This design was run with a modified .lib file in place of the original IHP SG13G2 PDK's. Gate delays, capacitances and power were changed (see the excerpt below), so these are not the results of the original IHP SG13G2. The PDK's .lef, .gds and wire RC files are unchanged.

<file path="config.mk">
export PLATFORM = ihp-sg13g2
export DESIGN_NAME = uart_tx_arbiter
export DESIGN_NICKNAME = d
export VERILOG_FILES = /design/src/rtl/uart_tx_arbiter.sv
export SDC_FILE = /design/constraint.sdc
export NUM_CORES = 1
export LEC_CHECK = 0
export BUFFER_PORTS_ARGS = -buffer_cell sg13g2_buf_4
export CAP_MARGIN = 5
export CORE_UTILIZATION = 52
export CTS_CLUSTER_DIAMETER = 60
export DETAILED_ROUTE_END_ITERATION = 8
export LIB_FILES = /design/modified/sg13g2_stdcell_typ_1p20V_25C.lib
export PLACE_DENSITY = 0.8
export SYNTH_ARGS = -nofsm -noshare
export SYNTH_HDL_FRONTEND = slang
export SYNTH_SLANG_ARGS = --single-unit
export TNS_END_PERCENT = 100
</file>
<file path="constraint.sdc">
create_clock -name clk -period 1.9 [get_ports clk]
set_input_delay 0.095 -clock clk [delete_from_list [all_inputs] [get_ports clk]]
set_output_delay 0.095 -clock clk [all_outputs]
set_load 0.005 [all_outputs]
</file>
<file path="src/rtl/uart_tx_arbiter.sv">
// -----------------------------------------------------------------------------
// uart_tx_arbiter
//
// Shares one UART transmitter among four byte sources. A round-robin search
// picks a requester while idle. Its byte is launched with a one-clock
// tx_enable strobe. The arbiter then waits for the transmitter to raise
// tx_busy and waits again for it to drop. It inserts GUARD_CYCLES idle clocks
// before the next frame. If tx_busy does not rise within BUSY_TIMEOUT clocks,
// the byte is dropped and timeout_err pulses for one clock.
//
// Parameters
//   GUARD_CYCLES  idle clocks between consecutive frames (0 allowed)
//   BUSY_TIMEOUT  clocks to wait for tx_busy after launch (>= 2)
//
// Ports
//   clk          system clock, rising edge
//   rst          asynchronous reset, active-high
//   req_valid    per-requester byte-available flags
//   req_data     packed bytes, requester i at [8i+7:8i]
//   req_ready    accept strobe, one-hot or zero, only while idle
//   tx_enable    one-clock start strobe to the transmitter
//   tx_data      byte held for the transmitter for the whole frame
//   tx_busy      transmitter busy flag
//   grant_id     requester owning the current frame
//   active       high whenever the arbiter is not idle
//   timeout_err  one-clock pulse when tx_busy failed to rise in time
// -----------------------------------------------------------------------------
module uart_tx_arbiter #(
   parameter int GUARD_CYCLES = 2,
   parameter int BUSY_TIMEOUT = 4
) (
   input  logic        clk,
   input  logic        rst,
   input  logic [3:0]  req_valid,
   input  logic [31:0] req_data,
   output logic [3:0]  req_ready,
   output logic        tx_enable,
   output logic [7:0]  tx_data,
   input  logic        tx_busy,
   output logic [1:0]  grant_id,
   output logic        active,
   output logic        timeout_err
);

   // One counter serves both the busy wait and the guard gap. It is sized
   // for the larger of the two limits, so it never wraps inside a state.
   localparam int CNT_MAX = (GUARD_CYCLES > BUSY_TIMEOUT) ? GUARD_CYCLES : BUSY_TIMEOUT;
   localparam int CW      = $clog2(CNT_MAX + 1);

   typedef enum logic [2:0] {
      IDLE,
      LAUNCH,
      WAIT_BUSY,
      WAIT_DONE,
      GUARD
   } state_t;

   state_t          state, state_next;
   logic [CW-1:0]   cnt, cnt_next;
   logic [1:0]      last_grant;
   logic [1:0]      winner;
   logic            accept;
   logic            timeout_next;

   // Round-robin pick. The loop walks the search order backwards, so the
   // last match kept is the requester nearest to last_grant + 1.
   always_comb begin
      winner = last_grant + 2'd1;
      for (int k = 3; k >= 0; k--) begin
         if (req_valid[last_grant + 2'd1 + 2'(k)]) winner = last_grant + 2'd1 + 2'(k);
      end
   end

   // Reset forces req_ready low even while requesters hold valid.
   assign accept = (state == IDLE) && (|req_valid) && !rst;
   assign active = (state != IDLE);

   always_comb begin
      // NOTE: every output gets a default before the case, so no path leaves
      // one unassigned and no latch is inferred.
      state_next   = state;
      cnt_next     = cnt;
      timeout_next = 1'b0;
      req_ready    = '0;
      tx_enable    = 1'b0;
      unique case (state)
         IDLE: begin
            if (accept) begin
               req_ready[winner] = 1'b1;
               state_next        = LAUNCH;
            end
         end
         LAUNCH: begin
            tx_enable  = 1'b1;
            cnt_next   = '0;
            state_next = WAIT_BUSY;
         end
         WAIT_BUSY: begin
            // Busy already high on the first clock here exits at once.
            if (tx_busy) begin
               state_next = WAIT_DONE;
            end else if (cnt == CW'(BUSY_TIMEOUT - 1)) begin
               timeout_next = 1'b1;
               state_next   = IDLE;
            end else begin
               cnt_next = cnt + CW'(1);
            end
         end
         WAIT_DONE: begin
            if (!tx_busy) begin
               cnt_next   = '0;
               state_next = (GUARD_CYCLES > 0) ? GUARD : IDLE;
            end
         end
         GUARD: begin
            if (cnt == CW'(GUARD_CYCLES - 1)) state_next = IDLE;
            else                              cnt_next   = cnt + CW'(1);
         end
         default: state_next = IDLE;
      endcase
   end

   // last_grant resets to 3 so that the first search starts at requester 0.
   always_ff @(posedge clk or posedge rst) begin
      if (rst) begin
         state       <= IDLE;
         cnt         <= '0;
         timeout_err <= 1'b0;
         tx_data     <= 8'h00;
         grant_id    <= 2'd0;
         last_grant  <= 2'd3;
      end else begin
         // NOTE: sequential state uses non-blocking assignments so every
         // register updates from the values present before the edge.
         state       <= state_next;
         cnt         <= cnt_next;
         timeout_err <= timeout_next;
         if (accept) begin
            tx_data    <= req_data[{winner, 3'b000} +: 8];
            grant_id   <= winner;
            last_grant <= winner;
         end
      end
   end

endmodule

</file>
<file path="ihp-sg13g2_excerpts/config.mk">
# Some lines of ihp-sg13g2/config.mk
# A value set with ?= is a default, which the design's own settings replace.
export DONT_USE_CELLS += \
sg13g2_lgcp_1 \
sg13g2_sighold \
sg13g2_slgcp_1 \
sg13g2_dfrbp_2
export IO_PLACER_V ?= Metal2
export IO_PLACER_H ?= Metal3
export CORE_MARGIN ?= 17.5
export PLACE_DENSITY ?= 0.65
export MIN_ROUTING_LAYER    ?= Metal2
export MAX_ROUTING_LAYER    ?= Metal5
</file>
<file path="ihp-sg13g2_excerpts/tech.lef">
# Some lines of ihp-sg13g2/lef/sg13g2_tech.lef
LAYER Metal2
  TYPE ROUTING ;
  DIRECTION VERTICAL ;
  PITCH 0.48 ;
  WIDTH 0.20 ;
END Metal2
LAYER Metal3
  TYPE ROUTING ;
  DIRECTION HORIZONTAL ;
  PITCH 0.42 ;
  WIDTH 0.20 ;
END Metal3
LAYER Metal4
  TYPE ROUTING ;
  DIRECTION VERTICAL ;
  PITCH 0.48 ;
  WIDTH 0.20 ;
END Metal4
LAYER Metal5
  TYPE ROUTING ;
  DIRECTION HORIZONTAL ;
  PITCH 0.42 ;
  WIDTH 0.20 ;
END Metal5
# Some lines of ihp-sg13g2/lef/sg13g2_stdcell.lef
SITE CoreSite
  CLASS CORE ;
  SIZE 0.48 BY 3.78 ;
END CoreSite
</file>
<file path="ihp-sg13g2_excerpts/setRC.tcl">
# Some lines of ihp-sg13g2/setRC.tcl
# Resistance in kohm and capacitance in pF, per um of wire. Final timing uses extracted values instead.
set_layer_rc -layer Metal2 -resistance 2.53519E-03 -capacitance 1.69121E-04
set_layer_rc -layer Metal3 -resistance 1.54329E-03 -capacitance 1.82832E-04
set_layer_rc -layer Metal4 -resistance 6.31424E-04 -capacitance 1.66454E-04
set_layer_rc -layer Metal5 -resistance 6.84051E-04 -capacitance 8.57431E-05
set_wire_rc -signal -resistance 2.07259E-03 -capacitance 1.73072E-04
set_wire_rc -clock -resistance 2.48603E-03 -capacitance 1.44812E-04
</file>
<file path="ihp-sg13g2_excerpts/modified/cells.lib">
/* Modified .lib (not the original IHP SG13G2 values) */
/* An excerpt, not the whole library; the values are the modified ones that the flow read. It holds,
   for a selection of cell families, the type with the most total area after synthesis (run 1). Some
   cells of the worst setup path after synthesis (run 1) are included. Some of that path's arcs have
   their delay table, with only the index points near the path's slews and loads. Where several
   tables fit an arc's edges, the slowest sets its delay; tables that set no delay on this path are
   left out. Further tables are examples, with their first few index points only. Everything else is
   left out. */
/* /design/modified/sg13g2_stdcell_typ_1p20V_25C.lib (modified) */
library (sg13g2_stdcell_typ_1p20V_25C) {
  delay_model : table_lookup;
  capacitive_load_unit (1,pf);
  leakage_power_unit : "1pW";
  time_unit : "1ns";
  voltage_unit : "1V";
  nom_voltage : 1.2;
  power_lut_template (POWER_7x7ds1) {
    variable_1 : input_transition_time;
    variable_2 : total_output_net_capacitance;
  }
  lu_table_template (TIMING_DELAY_7x7ds1) {
    variable_1 : input_net_transition;
    variable_2 : total_output_net_capacitance;
  }
  power_lut_template (passive_POWER_7x1ds1) {
    variable_1 : input_transition_time;
  }
  cell (sg13g2_a221oi_1) {
    area : 14.5152;
    cell_leakage_power : 126.285;
    pin (Y) {
      direction : "output";
      function : "!((A1*A2)+(B1*B2)+C1)";
      max_capacitance : 0.3;
      timing () {
        related_pin : "A2";
        timing_sense : negative_unate;
        timing_type : combinational;
        when : "(A1 * B1 * !B2 * !C1)";
        cell_rise (TIMING_DELAY_7x7ds1) {
          index_1 ("0.0186, 0.0966");
          index_2 ("0.001, 0.0234");
          values ( \
            "0.136414, 0.366021", \
            "0.171221, 0.402273" \
          );
        }
      }
      internal_power () {
        related_pin : "C1";
        rise_power (POWER_7x7ds1) {
          index_1 ("0.0186, 0.0966, 0.174");
          index_2 ("0.001, 0.0234");
          values ( \
            "0.00364231, 0.00394769", \
            "0.00350227, 0.00371412", \
            "0.00363382, 0.00371896" \
          );
        }
      }
    }
    pin (A1) {
      direction : "input";
      capacitance : 0.00391585;
    }
    pin (A2) {
      direction : "input";
      capacitance : 0.00396326;
    }
    pin (B1) {
      direction : "input";
      capacitance : 0.00386038;
    }
    pin (B2) {
      direction : "input";
      capacitance : 0.00398718;
    }
    pin (C1) {
      direction : "input";
      capacitance : 0.00376979;
    }
  }
  cell (sg13g2_and2_1) {
    area : 9.072;
    pin (X) {
      direction : "output";
      function : "(A*B)";
      max_capacitance : 0.3;
      timing () {
        related_pin : "A";
        timing_sense : positive_unate;
        timing_type : combinational;
        cell_rise (TIMING_DELAY_7x7ds1) {
          index_1 ("0.0966, 0.174");
          index_2 ("0.001, 0.0234");
          values ( \
            "0.172353, 0.294429", \
            "0.209319, 0.332841" \
          );
        }
      }
    }
    pin (A) {
      direction : "input";
      capacitance : 0.00261884;
    }
    pin (B) {
      direction : "input";
      capacitance : 0.0026122;
    }
  }
  cell (sg13g2_and3_1) {
    area : 12.7008;
    cell_leakage_power : 253.725;
    pin (X) {
      direction : "output";
      function : "(A*B*C)";
      max_capacitance : 0.3;
    }
    pin (A) {
      direction : "input";
      capacitance : 0.00261179;
    }
    pin (B) {
      direction : "input";
      capacitance : 0.00258984;
    }
    pin (C) {
      direction : "input";
      capacitance : 0.00259815;
    }
  }
  cell (sg13g2_buf_2) {
    area : 9.072;
    cell_leakage_power : 297.734;
    pin (X) {
      direction : "output";
      function : "A";
      max_capacitance : 0.6;
      timing () {
        related_pin : "A";
        timing_sense : positive_unate;
        timing_type : combinational;
        cell_rise (TIMING_DELAY_7x7ds1) {
          index_1 ("0.0186, 0.0966");
          index_2 ("0.001, 0.0468");
          values ( \
            "0.0740102, 0.166587", \
            "0.123431, 0.217434" \
          );
        }
      }
    }
    pin (A) {
      direction : "input";
      capacitance : 0.00377173;
    }
  }
  cell (sg13g2_dfrbpq_1) {
    area : 48.9888;
    cell_leakage_power : 541.147;
    pin (Q) {
      direction : "output";
      function : "IQ";
      max_capacitance : 0.3;
      timing () {
        related_pin : "CLK";
        timing_sense : non_unate;
        timing_type : rising_edge;
        cell_rise (TIMING_DELAY_7x7ds1) {
          index_1 ("0.0186, 0.0966");
          index_2 ("0.0234, 0.039, 0.0648");
          values ( \
            "0.257005, 0.307252, 0.390621", \
            "0.301254, 0.351635, 0.434589" \
          );
        }
      }
    }
    pin (CLK) {
      direction : "input";
      capacitance : 0.00265889;
      internal_power () {
        rise_power (passive_POWER_7x1ds1) {
          index_1 ("0.0186, 0.0966, 0.174");
          values ( \
            "0.00806416, 0.00778216, 0.00780144" \
          );
        }
      }
    }
    pin (D) {
      direction : "input";
      capacitance : 0.00136284;
    }
    pin (RESET_B) {
      direction : "input";
      capacitance : 0.00488319;
    }
    ff (IQ,IQN) {
      clear : "RESET_B'";
      clocked_on : "CLK";
      next_state : "D";
    }
  }
  cell (sg13g2_inv_1) {
    area : 5.4432;
    cell_leakage_power : 50.4026;
    pin (Y) {
      direction : "output";
      function : "!(A)";
      max_capacitance : 0.3;
      timing () {
        related_pin : "A";
        timing_sense : negative_unate;
        timing_type : combinational;
        cell_rise (TIMING_DELAY_7x7ds1) {
          index_1 ("0.0186, 0.0966");
          index_2 ("0.001, 0.0234, 0.039");
          values ( \
            "0.0363995, 0.150268, 0.226802", \
            "0.0705051, 0.225461, 0.305045" \
          );
        }
      }
    }
    pin (A) {
      direction : "input";
      capacitance : 0.00395708;
    }
  }
  cell (sg13g2_mux2_1) {
    area : 18.144;
    cell_leakage_power : 248.802;
    pin (X) {
      direction : "output";
      function : "(!S*A0)+(S*A1)";
      max_capacitance : 0.3;
      timing () {
        related_pin : "A0";
        timing_sense : positive_unate;
        timing_type : combinational;
        cell_rise (TIMING_DELAY_7x7ds1) {
          index_1 ("0.0186, 0.0966, 0.174");
          index_2 ("0.001, 0.0234");
          values ( \
            "0.0894269, 0.169364", \
            "0.129626, 0.209939", \
            "0.156981, 0.238305" \
          );
        }
      }
    }
    pin (A0) {
      direction : "input";
      capacitance : 0.00350349;
    }
    pin (A1) {
      direction : "input";
      capacitance : 0.00363461;
    }
    pin (S) {
      direction : "input";
      capacitance : 0.00636339;
    }
  }
  cell (sg13g2_nand2_1) {
    area : 7.2576;
    cell_leakage_power : 131.618;
    pin (Y) {
      direction : "output";
      function : "!(A*B)";
      max_capacitance : 0.3;
    }
    pin (A) {
      direction : "input";
      capacitance : 0.00363627;
    }
    pin (B) {
      direction : "input";
      capacitance : 0.00375243;
    }
  }
  cell (sg13g2_nand2_2) {
    area : 10.8864;
    pin (Y) {
      direction : "output";
      function : "!(A*B)";
      max_capacitance : 0.6;
      timing () {
        related_pin : "B";
        timing_sense : negative_unate;
        timing_type : combinational;
        cell_fall (TIMING_DELAY_7x7ds1) {
          index_1 ("0.0186, 0.0966");
          index_2 ("0.001, 0.0468");
          values ( \
            "0.0613778, 0.243729", \
            "0.104961, 0.31138" \
          );
        }
      }
    }
    pin (A) {
      direction : "input";
      capacitance : 0.00704544;
    }
    pin (B) {
      direction : "input";
      capacitance : 0.00719854;
    }
  }
  cell (sg13g2_nor2_1) {
    area : 7.2576;
    cell_leakage_power : 131.019;
    pin (Y) {
      direction : "output";
      function : "!(A+B)";
      max_capacitance : 0.3;
      timing () {
        related_pin : "A";
        timing_sense : negative_unate;
        timing_type : combinational;
        cell_rise (TIMING_DELAY_7x7ds1) {
          index_1 ("0.0186, 0.0966, 0.174");
          index_2 ("0.001, 0.0234");
          values ( \
            "0.0608245, 0.25073", \
            "0.0951354, 0.295858", \
            "0.113779, 0.335234" \
          );
        }
      }
    }
    pin (A) {
      direction : "input";
      capacitance : 0.00304068;
    }
    pin (B) {
      direction : "input";
      capacitance : 0.00291906;
    }
  }
  cell (sg13g2_o21ai_1) {
    area : 9.072;
    cell_leakage_power : 170.964;
    pin (Y) {
      direction : "output";
      function : "!((A1+A2)*B1)";
      max_capacitance : 0.3;
      timing () {
        related_pin : "A1";
        timing_sense : negative_unate;
        timing_type : combinational;
        cell_rise (TIMING_DELAY_7x7ds1) {
          index_1 ("0.0186, 0.0966, 0.174");
          index_2 ("0.001, 0.0234, 0.039");
          values ( \
            "0.0695152, 0.232572, 0.344223", \
            "0.0991622, 0.266273, 0.378219", \
            "0.118439, 0.295116, 0.407471" \
          );
        }
      }
      internal_power () {
        related_pin : "B1";
        rise_power (POWER_7x7ds1) {
          index_1 ("0.0186, 0.0966");
          index_2 ("0.001, 0.0234");
          values ( \
            "0.00157079, 0.00204713", \
            "0.00142854, 0.00182821" \
          );
        }
      }
    }
    pin (A1) {
      direction : "input";
      capacitance : 0.0032704;
    }
    pin (A2) {
      direction : "input";
      capacitance : 0.00324038;
    }
    pin (B1) {
      direction : "input";
      capacitance : 0.00311334;
    }
  }
  cell (sg13g2_or2_1) {
    area : 9.072;
    cell_leakage_power : 135.576;
    pin (X) {
      direction : "output";
      function : "(A+B)";
      max_capacitance : 0.3;
      timing () {
        related_pin : "A";
        timing_sense : positive_unate;
        timing_type : combinational;
        cell_rise (TIMING_DELAY_7x7ds1) {
          index_1 ("0.0186, 0.0966");
          index_2 ("0.001, 0.0234");
          values ( \
            "0.0586214, 0.127235", \
            "0.0972716, 0.166429" \
          );
        }
      }
    }
    pin (A) {
      direction : "input";
      capacitance : 0.00298719;
    }
    pin (B) {
      direction : "input";
      capacitance : 0.00277952;
    }
  }
  cell (sg13g2_xnor2_1) {
    area : 14.5152;
    cell_leakage_power : 171.395;
    pin (Y) {
      direction : "output";
      function : "!(A^B)";
      max_capacitance : 0.3;
      timing () {
        related_pin : "A";
        timing_sense : non_unate;
        timing_type : combinational;
        cell_rise (TIMING_DELAY_7x7ds1) {
          index_1 ("0.0186, 0.0966");
          index_2 ("0.001, 0.0234, 0.039");
          values ( \
            "0.0527642, 0.180823, 0.268057", \
            "0.0794797, 0.212026, 0.299613" \
          );
        }
      }
    }
    pin (A) {
      direction : "input";
      capacitance : 0.00567801;
    }
    pin (B) {
      direction : "input";
      capacitance : 0.00513919;
    }
  }
}
</file>
# results with the modified .lib
The excerpt's cells in the synthesized netlist (run 1).
Instances and area: dfrbpq_1 (number 19, area 930.8 µm²); a221oi_1 (number 13, area 188.7 µm²); o21ai_1 (number 16, area 145.2 µm²); and3_1 (number 10, area 127.0 µm²); nand2_1 (number 14, area 101.6 µm²); nor2_1 (number 12, area 87.1 µm²); inv_1 (number 9, area 49.0 µm²); and2_1 (number 5, area 45.4 µm²); buf_2 (number 5, area 45.4 µm²); nand2_2 (number 3, area 32.7 µm²); or2_1 (number 3, area 27.2 µm²); mux2_1 (number 1, area 18.1 µm²); xnor2_1 (number 1, area 14.5 µm²); other types (17) (number 75, area 776.1 µm²); total (number 186, area 2588.7 µm²).

Slew, load and delay along the worst setup path after synthesis (run 1). OpenSTA, ideal clock, no wires.

Path type: register to register. Launch clock arrival: 0.0000 ns.

Arcs: dfrbpq_1 (pins CLK->Q, edges rise->rise, input transition 0.0000 ns, fanout 10, load 0.0331 pF, cell delay 0.2777 ns); and2_1 (pins A->X, edges rise->rise, input transition 0.1646 ns, fanout 1, load 0.0038 pF, cell delay 0.2205 ns); buf_2 (pins A->X, edges rise->rise, input transition 0.0608 ns, fanout 6, load 0.0270 pF, cell delay 0.1538 ns); nand2_2 (pins B->Y, edges rise->fall, input transition 0.0879 ns, fanout 10, load 0.0265 pF, cell delay 0.2135 ns); and3_1 (pins C->X, edges fall->fall, input transition 0.1789 ns, fanout 1, load 0.0039 pF, cell delay 0.2498 ns); a221oi_1 (pins A2->Y, edges fall->rise, input transition 0.0513 ns, fanout 1, load 0.0029 pF, cell delay 0.1701 ns); nand2b_1 (pins A_N->Y, edges rise->rise, input transition 0.1439 ns, fanout 1, load 0.0041 pF, cell delay 0.1965 ns); a22oi_1 (pins B2->Y, edges rise->fall, input transition 0.0642 ns, fanout 1, load 0.0014 pF, cell delay 0.0588 ns).

Data arrival time: 1.5406 ns. Data required time: 1.7470 ns. Slack: 0.2064 ns.

# results with the modified .lib
==> results.yml, run 1 <==
run_status:
  status: "finished with violations"
  violations: "negative setup slack"
worst_setup_path:
  slowest_delay_ns: 0.26
  arrival_ns: 1.83
  crit_fanout: 6
  r2r-end: "tx_data[6]"
  worst-r2r-cell-count: 8
  critPathRequiredTime_ns: 1.80
  endpoint_kind: "primary output"
  cp-start-kind: "register"
  r2r_slack_ns: 0.05
  cp_slowest_cell: "and2_1"
  worstReg2RegStart: "last_grant[0]"
  path_cells: "nand2b_1, a22oi_1, or2_1, and3_2, nor2b_2, and2_1, buf_4"
  worst-setup-path-type: "reg -> out"
layout:
  fill_cells: 203
  drive_gt1_share_pct: 30.0
  antenna_cells: 0
  area_growth_pct: 45.6
  finalNetCount: 323
pwr:
  power_density_nw_per_um2: 478
  cellLeakagePower_nw: 118
  ir_worst_vdd_v: 0.00396
die:
  core-area_um2: 4770
  dieArea_um2: 11100
  io_pins: 56
  nWellTaps: 0
  num_rows: 18
  die_h_um: 106
  start_util_pct: 54.3
  die_x_um: 106
global_routing:
  grt_pass1_wl_um: 10700
  overflow: 0
  antenna_found_initial: 0
  grt_pass1_vias: 1727
  grtUsageTotal_pct: 8.57
  grt_max_degree: 9
clocking:
  clockBufferDepth: 2
  cts_tree: "built"
  cts.clk_slew.worst_paths_ns: 0.06
  clock_sinks: 19
  cts_buffers: 5
  postCtsHoldBufs: 0
  htree_num_levels: 2
  root_buffer: "buf_4"
  worstSkewPairLatency_ns: 0.27
job:
  maxCapViolations: 0
drt:
  avgRoutedWirePerCell_um: 24.7
  vias: 1809
  dr.pass1.iters: 4
  viasPerCell: 6.39
  routed_wl_um: 7000
  drcViolationCount: 0
  ant_nets: 0
  drtIter0Drc: 201
sta:
  fin_ws_ns: -0.0201
  slew_violations: 0
  max_freq_ghz: 0.521
  worstMarginPinSlew_ns: 0.333
  fanout_violations: 0
  holdWs_ns: 0.113
  rsz0062_at_grt: "true"
  min_period_ns: 1.92
  clock_skew_ns: 0.00725
  hold_viol: 0
  relSlewSlack_pct: 86.7
  setup_tns_ns: -0.0201
  post-route-period-util_pct: 101
  finalSetupViolCount: 1
yosys:
  synth_warnings: 1
  ys_ff_latch: 19
  synth_area_um2: 2590
  syn_inst: 186
  syn_area_per_cell_um2: 13.9
  synth_ff_type: "dfrbpq_1"
  yosysSeqAreaShare_pct: 36.0
  ys_types: 30
  syn-num-nets: 225
placement:
  io_buffers: 55
  hpwl_um: 5520
  place_congestion: 0.541
worst_hold_path:
  hp-start: "req_data[8]"
  holdPathStages: 3
  hold_class: "in -> reg"
  min_to: "tx_data[0]"
## synth_stat cells (all sizes together) (3+ instances only)
cell type  count  area share, %
nand3          7            2.5
nand2         17            5.2
a221oi        13            7.3
nor2          12            3.4
a21oi         15            5.3
and3          11            5.4
and2           5            1.8
a22oi         12            5.0
nand2b        11            3.9
nor3           3            1.3
inv           10            2.3
buf           10            4.1
or2            3            1.1
o21ai         16            5.6
nor2b          8            2.9
a21o           9            4.4
dfrbpq        19             36
## kinds of logic (layout without fill, tap and decap cells)
group / Yosys count / after routing / share of synthesized area (%)
and+or+nand+nor: 79 / 79 / 28.2
DFF: 19 / 19 / 36.0
AOI/OAI and AO/OA: 65 / 65 / 27.6
muxes: 1 / 1 / 0.701
xor gates and xnor gates: 2 / 2 / 1.12
buffers and inverters: 20 / 117 / 6.38
## metrics by stage
| stage | setup WS [ns] | cells | instance area, um2 | power, mW | utilization [%] |
|---|---|---|---|---|---|
| after global routing | -0.180 | 283 | 3770 | 1.93 | 79.0 |
| after detailed placement | -0.0463 | 253 | 3450 | 1.53 | 72.4 |
| after floorplan | 0.206 | 186 | 2590 | 1.21 | - |
| after global placement | 0.0261 | 253 | 3450 | 1.49 | 72.4 |
| after CTS | -0.0477 | 267 | 3630 | 1.74 | 76.1 |
| final | -0.0201 | 283 | 3770 | 1.80 | 79.0 |
## cell usage in the layout (no fill, tap or decap), types with 3 or more instances in the layout
cell type | synthesis | layout
buf_4 | 1 | 62
buf_1 | 3 | 39
dfrbpq_1 | 19 | 17
o21ai_1 | 16 | 16
a21oi_1 | 15 | 14
a221oi_1 | 13 | 13
a22oi_1 | 12 | 12
nor2_1 | 12 | 11
nand2b_1 | 11 | 11
nand2_1 | 14 | 11
inv_1 | 9 | 9
and3_1 | 10 | 9
a21o_1 | 9 | 8
nor2b_1 | 7 | 7
nand3_1 | 7 | 7
nand2_2 | 3 | 6
and2_1 | 5 | 5
buf_2 | 5 | 5
or2_1 | 3 | 3
## layer usage
layer	part of all wire [%]	global-route usage [%]	routed length, um	up-vias
Metal5	0	0	0	-
Metal4	7.6	0.664	535	0
Metal2	49	22.0	3460	826
Metal3	43	12.8	3010	99
Metal1	-	-	-	884
## where the power goes
| part | total (mW) | internal (mW) | switching [mW] |
|---|---|---|---|
| clock network | 0.166 | 0.0696 | 0.0962 |
| logic | 0.939 | 0.402 | 0.536 |
| registers | 0.696 | 0.570 | 0.125 |
| total | 1.80 | 1.04 | 0.758 |
## worst max-delay path: cells and delay by family, from the launching register on
kind / cells / cell delay [ns]
compound gates: 1 / 0.12
flops: 1 / 0.25
simple gates: 5 / 1.03
buf+inv: 1 / 0.15
## sequential cells by signal, summed over array words and instances, names as in the netlist
signal       flops
cnt              3
grant_id         2
timeout_err      1
last_grant       2
tx_data          8
state            3
## area by class of cell
class                   count  area [um2]  share of cell area, %
multi-input cells         147        1520                   40.4
repair buffers            101        1170                   31.1
flip-flops and latches     19         934                   24.8
clock buffers               6        79.8                   2.12
inverters                  10        59.9                   1.59
## timing repair
action	in CTS	in global routing
setup buffers	8	17
setup endpoints to repair	6	11
resized for setup	10	8
hold endpoints to repair	0	0
pin swaps	5	10
gates cloned	0	0
## worst max path at each step
stage | startpoint | to
after floorplan | last_grant[0] | tx_data[1]
after global placement | req_valid[1] | tx_data[5]
after detailed placement | req_valid[1] | tx_data[5]
after CTS | last_grant[0] | req_ready[2]
after global routing | last_grant[0] | req_ready[2]
final | last_grant[0] | req_ready[2]
Note: power is estimated with default switching activity, not from simulation.
==> inputs of run 2 (changes only) <==
--- a/config.mk
+++ b/config.mk
@@ -7,11 +7,11 @@
 export LEC_CHECK = 0
 export BUFFER_PORTS_ARGS = -buffer_cell sg13g2_buf_4
 export CAP_MARGIN = 5
-export CORE_UTILIZATION = 52
+export CORE_UTILIZATION = 45
 export CTS_CLUSTER_DIAMETER = 60
 export DETAILED_ROUTE_END_ITERATION = 8
 export LIB_FILES = /design/modified/sg13g2_stdcell_typ_1p20V_25C.lib
-export PLACE_DENSITY = 0.8
+export PLACE_DENSITY = 0.73
 export SYNTH_ARGS = -nofsm -noshare
 export SYNTH_HDL_FRONTEND = slang
 export SYNTH_SLANG_ARGS = --single-unit
# results with the modified .lib
==> results.yml, run 2 (synthesis gave the netlist of run 1 again) <==
drt:
  vias: 1713
  dr.pass1.iters: 4
  routed_wl_um: 6670
  viasPerCell: 6.37
  drcViolationCount: 0
  ant_nets: 0
  drtIter0Drc: 145
  avgRoutedWirePerCell_um: 24.8
worst_setup_path:
  cp_slowest_cell: "and3_2"
  path_cells: "nand2b_1, a22oi_1, or2_1, and3_2, nor2b_2, and2_1, buf_4"
  slowest_delay_ns: 0.28
  crit_fanout: 5
  arrival_ns: 1.90
  endpoint_kind: "primary output"
  cp-start-kind: "register"
  worst-setup-path-type: "reg -> out"
  critPathRequiredTime_ns: 1.80
sta:
  slew_violations: 0
  rsz0062_at_grt: "true"
  clock_skew_ns: 0.00530
  post-route-period-util_pct: 105
  hold_viol: 0
  min_period_ns: 1.99
  worstMarginPinSlew_ns: 0.389
  max_freq_ghz: 0.502
  finalSetupViolCount: 7
  relSlewSlack_pct: 84.5
  fanout_violations: 0
  fin_ws_ns: -0.0925
clocking:
  clockBufferDepth: 2
  htree_num_levels: 2
  cts_tree: "built"
  clock_sinks: 19
  root_buffer: "buf_4"
  cts.clk_slew.worst_paths_ns: 0.05
  cts_buffers: 5
  postCtsHoldBufs: 0
  worstSkewPairLatency_ns: 0.26
layout:
  final_common_cell: "buf_4"
  area_growth_pct: 42.7
  mostFrequentLayoutCells: "buf_4, buf_1, dfrbpq_1"
  antenna_cells: 0
  largest_register: "tx_data"
  stdcell_count: 269
  largest_reg_flops: 8
  reg_top3: "tx_data x8, cnt x3, state x3"
  fin_util_pct: 68.3
  drive_gt1_share_pct: 30.1
  finalNetCount: 309
global_routing:
  grtUsageTotal_pct: 7.65
  overflow: 0
  grt_max_degree: 9
  grt_pass1_wl_um: 10700
  grt_pass1_vias: 1678
  antenna_found_initial: 0
die:
  dieArea_um2: 12300
  num_rows: 19
  io_pins: 56
  die_h_um: 111
  die_x_um: 111
  core-area_um2: 5410
  nWellTaps: 0
  start_util_pct: 47.8
worst_hold_path:
  hold_class: "in -> reg"
pwr:
  p_switching_mw: 0.719
  intPower_mw: 1.05
  total_power_mw: 1.77
  power_frac_comb_pct: 52.6
  seq_power_share_pct: 38.5
  switching_share_pct: 40.7
  power_frac_clock_pct: 8.9
  cellLeakagePower_nw: 161
  ir_worst_vdd_v: 0.00651
  power_density_nw_per_um2: 478
placement:
  placed_cells: 250
  place_congestion: 0.561
  hpwl_um: 5440
  io_buffers: 55
job:
  maxCapViolations: 0
run_status:
  status: "finished with violations"
  violations: "negative setup slack"
## run 2: per-stage QoR
step / setup TNS [ns] / hold slack (ns) / setup slack (ns) / instance area [um2]
after floorplan: 0 / 0.271 / 0.206 / 2590
after global placement: 0 / 0.348 / 0.0882 / 3450
after detailed placement: 0 / 0.364 / 0.00853 / 3450
after CTS: -0.154 / 0.0937 / -0.0651 / 3630
after global routing: -1.72 / 0.106 / -0.227 / 3700
final: -0.404 / 0.112 / -0.0925 / 3700
## run 2: power groups by stage
stage               registers [mW]  clock network (mW)  logic, mW
global placement             0.676                   0      0.815
CTS                          0.681               0.164      0.885
detailed placement           0.683                   0      0.845
finish                       0.681               0.158      0.930
global route                 0.698               0.180       1.03
floorplan                    0.668                   0      0.540
## run 2: layer usage
metal | track usage [%] | vias up | wire [um] | share of wire (%)
Metal5 | 0 | - | 0 | 0
Metal1 | - | 856 | - | -
Metal2 | 20.1 | 785 | 3480 | 52
Metal3 | 11.5 | 72 | 2860 | 43
Metal4 | 0.118 | 0 | 325 | 4.9
## run 2: layout make-up
class | count | area (um2)
clock buffers | 6 | 79.8
inverters | 10 | 59.9
fillers | 273 | 1720
flip-flops and latches | 19 | 934
multi-input cells | 147 | 1500
repair buffers | 87 | 1120
## run 2: worst paths after layout
check,startpoint,cells past startpoint,end,slack (ns)
setup / recovery,last_grant[0],7,req_ready[3],-0.09
hold / removal,req_data[8],3,tx_data[0],0.11
setup reg to reg,last_grant[0],9,tx_data[5],-0.07
hold reg to reg,tx_data[6],2,tx_data[6],0.38
max in group asynchronous,rst,3,tx_data[4],1.16
min in group asynchronous,rst,2,tx_data[7],0.40
## run 2: what timing repair did
action / 4_1_cts / 5_1_grt
setup buffers: 10 / 4
resized for setup: 4 / 9
pin swaps: 5 / 9
endpoints found under the setup margin: 4 / 15
## run 2: worst max-delay path: cells and delay by family (launching register included)
kind / cells / cell delay (ns)
compound gates: 1 / 0.14
buf+inv: 1 / 0.14
flops: 1 / 0.25
simple gates: 5 / 1.11
==> inputs of run 3 (changes only) <==
--- a/config.mk
+++ b/config.mk
@@ -5,13 +5,13 @@
 export SDC_FILE = /design/constraint.sdc
 export NUM_CORES = 1
 export LEC_CHECK = 0
-export BUFFER_PORTS_ARGS = -buffer_cell sg13g2_buf_4
 export CAP_MARGIN = 5
 export CORE_UTILIZATION = 45
 export CTS_CLUSTER_DIAMETER = 60
 export DETAILED_ROUTE_END_ITERATION = 8
+export DONT_BUFFER_PORTS = 1
 export LIB_FILES = /design/modified/sg13g2_stdcell_typ_1p20V_25C.lib
-export PLACE_DENSITY = 0.73
+export PLACE_DENSITY = 0.62
 export SYNTH_ARGS = -nofsm -noshare
 export SYNTH_HDL_FRONTEND = slang
 export SYNTH_SLANG_ARGS = --single-unit
# results with the modified .lib
==> results.yml, run 3 (synthesis gave the netlist of run 1 again) <==
worst_setup_path:
  crit_fanout: 6
  worstReg2RegStart: "last_grant[1]"
  cp_slowest_cell: "and3_2"
  crit_family: "simple AND/OR/NAND/NOR gates"
  endpoint_kind: "primary output"
  critPathRequiredTime_ns: 1.80
  path_cells: "nand2b_1, a22oi_1, or2_1, and3_2, nor2b_2, and2_1"
  cp-start-kind: "register"
  cp.buffers_inverters: 0
  worst-setup-path-type: "reg -> out"
  arrival_ns: 1.78
  slowest_delay_ns: 0.29
  crit_start: "last_grant[0]"
layout:
  largest_register: "tx_data"
  antenna_cells: 0
  reg_top3: "tx_data x8, cnt x3, state x3"
  design_area_um2: 2850
  fin_util_pct: 52.6
  finalNetCount: 253
  drive_gt1_share_pct: 9.39
  area_growth_pct: 10.0
  final_common_cell: "buf_1"
  fill_cells: 328
  largest_reg_flops: 8
  mostFrequentLayoutCells: "buf_1, dfrbpq_1, o21ai_1"
clocking:
  worstSkewPairLatency_ns: 0.28
  cts_buffers: 5
  root_buffer: "buf_4"
  clock_sinks: 19
  cts.clk_slew.worst_paths_ns: 0.06
  htree_num_levels: 2
  cts_tree: "built"
  clockBufferDepth: 2
die:
  num_rows: 19
  die_x_um: 111
  start_util_pct: 47.8
  dieArea_um2: 12300
  die_h_um: 111
  nWellTaps: 0
  core-area_um2: 5410
  io_pins: 56
pwr:
  power_density_nw_per_um2: 555
  power_frac_comb_pct: 45.2
  ir_worst_vdd_v: 0.00461
  seq_power_share_pct: 44.2
  total_power_mw: 1.58
  power_frac_clock_pct: 10.6
  cellLeakagePower_nw: 183
  switching_share_pct: 42.1
  p_switching_mw: 0.666
  intPower_mw: 0.915
sta:
  hold_viol: 0
  rsz0062_at_grt: "true"
  post-route-period-util_pct: 98.6
  clock_skew_ns: 0.0132
  min_period_ns: 1.87
  worstMarginPinSlew_ns: 0.354
  slew_violations: 0
  holdWs_ns: 0.00725
  max_freq_ghz: 0.534
  finalSetupViolCount: 0
  relSlewSlack_pct: 85.9
  fanout_violations: 0
worst_hold_path:
  hp-start: "req_data[4]"
  hold_class: "in -> reg"
run_status:
  status: "finished, final reports clean"
drt:
  vias: 1479
  dr.pass1.iters: 4
  ant_nets: 0
  viasPerCell: 6.94
  avgRoutedWirePerCell_um: 29.6
  drcViolationCount: 0
  drtIter0Drc: 111
  routed_wl_um: 6310
global_routing:
  grt_max_degree: 14
  antenna_found_initial: 0
  grtUsageTotal_pct: 7.15
  grt_pass1_wl_um: 9550
  overflow: 0
  grt_pass1_vias: 1415
placement:
  hpwl_um: 4940
  place_congestion: 0.515
  dpl-instance-area_um2: 2610
  io_buffers: 0
job:
  maxCapViolations: 0
[run 3: cell count changes in the layout (fill, tap and decap cells not counted), sizes merged]
| cell | before | now |
|---|---|---|
| dlygate4sd3 | 0 | 3 |
| buf | 93 | 34 |
[run 3: per-stage QoR]
stage,std cells,setup WS [ns],setup TNS (ns)
after floorplan,186,0.206,0
final,213,0.0259,0
after global routing,213,-0.104,-0.386
after detailed placement,193,0.0208,0
after global placement,193,0.111,0
after CTS,212,0.0252,0
[run 3: timing repair]
| item | in CTS | in global routing |
|---|---|---|
| hold buffers | 3 | 0 |
| endpoints found under the setup margin | 3 | 9 |
| gates resized for setup | 6 | 1 |
| pin swaps | 3 | 3 |
| hold endpoints to repair | 3 | 0 |
| setup buffers | 10 | 2 |
[run 3: cell type report]
cell class	instances	area, um2	share of cell area (%)
Inverter	10	59.9	2.10
Sequential cell	19	934	32.8
Multi-Input combinational cell	147	1500	52.7
Timing Repair Buffer	31	272	9.55
Clock buffer	6	79.8	2.80
[run 3: final timing paths]
| kind | endpoint | slack (ns) | depth (start not counted) |
|---|---|---|---|
| setup / recovery | req_ready[2] | 0.03 | 6 |
| hold / removal | tx_data[4] | 0.007 | 2 |
| max in group asynchronous | grant_id[0] | 1.22 | 2 |
| setup reg to reg | tx_data[0] | 0.09 | 8 |
| hold reg to reg | grant_id[0] | 0.40 | 1 |
| min in group asynchronous | last_grant[0] | 0.26 | 1 |
[run 3: routing by layer]
metal | wire [um] | GRT usage (%) | share of wire (%)
Metal5 | 0 | 0 | 0
Metal3 | 3040 | 11.7 | 48
Metal4 | 274 | 0 | 4.3
Metal2 | 2990 | 17.7 | 47
[run 3: worst reg2reg max path, stage by stage (launching register included)]
cell      delay (ns)
dfrbpq_2        0.30
nand2_2         0.16
nand2_1         0.15
a21o_2          0.20
nand3_1         0.23
buf_2           0.21
buf_1           0.17
a21oi_1         0.16
a221oi_1        0.11
[run 3: power by group through the flow]
| stage | registers (mW) | clock network [mW] | logic [mW] |
|---|---|---|---|
| 2_1_floorplan | 0.668 | 0 | 0.540 |
| 3_3_place_gp | 0.696 | 0 | 0.636 |
| 3_5_place_dp | 0.705 | 0 | 0.653 |
| 4_1_cts | 0.703 | 0.172 | 0.704 |
| 5_1_grt | 0.718 | 0.190 | 0.797 |
| 6_report | 0.698 | 0.168 | 0.715 |
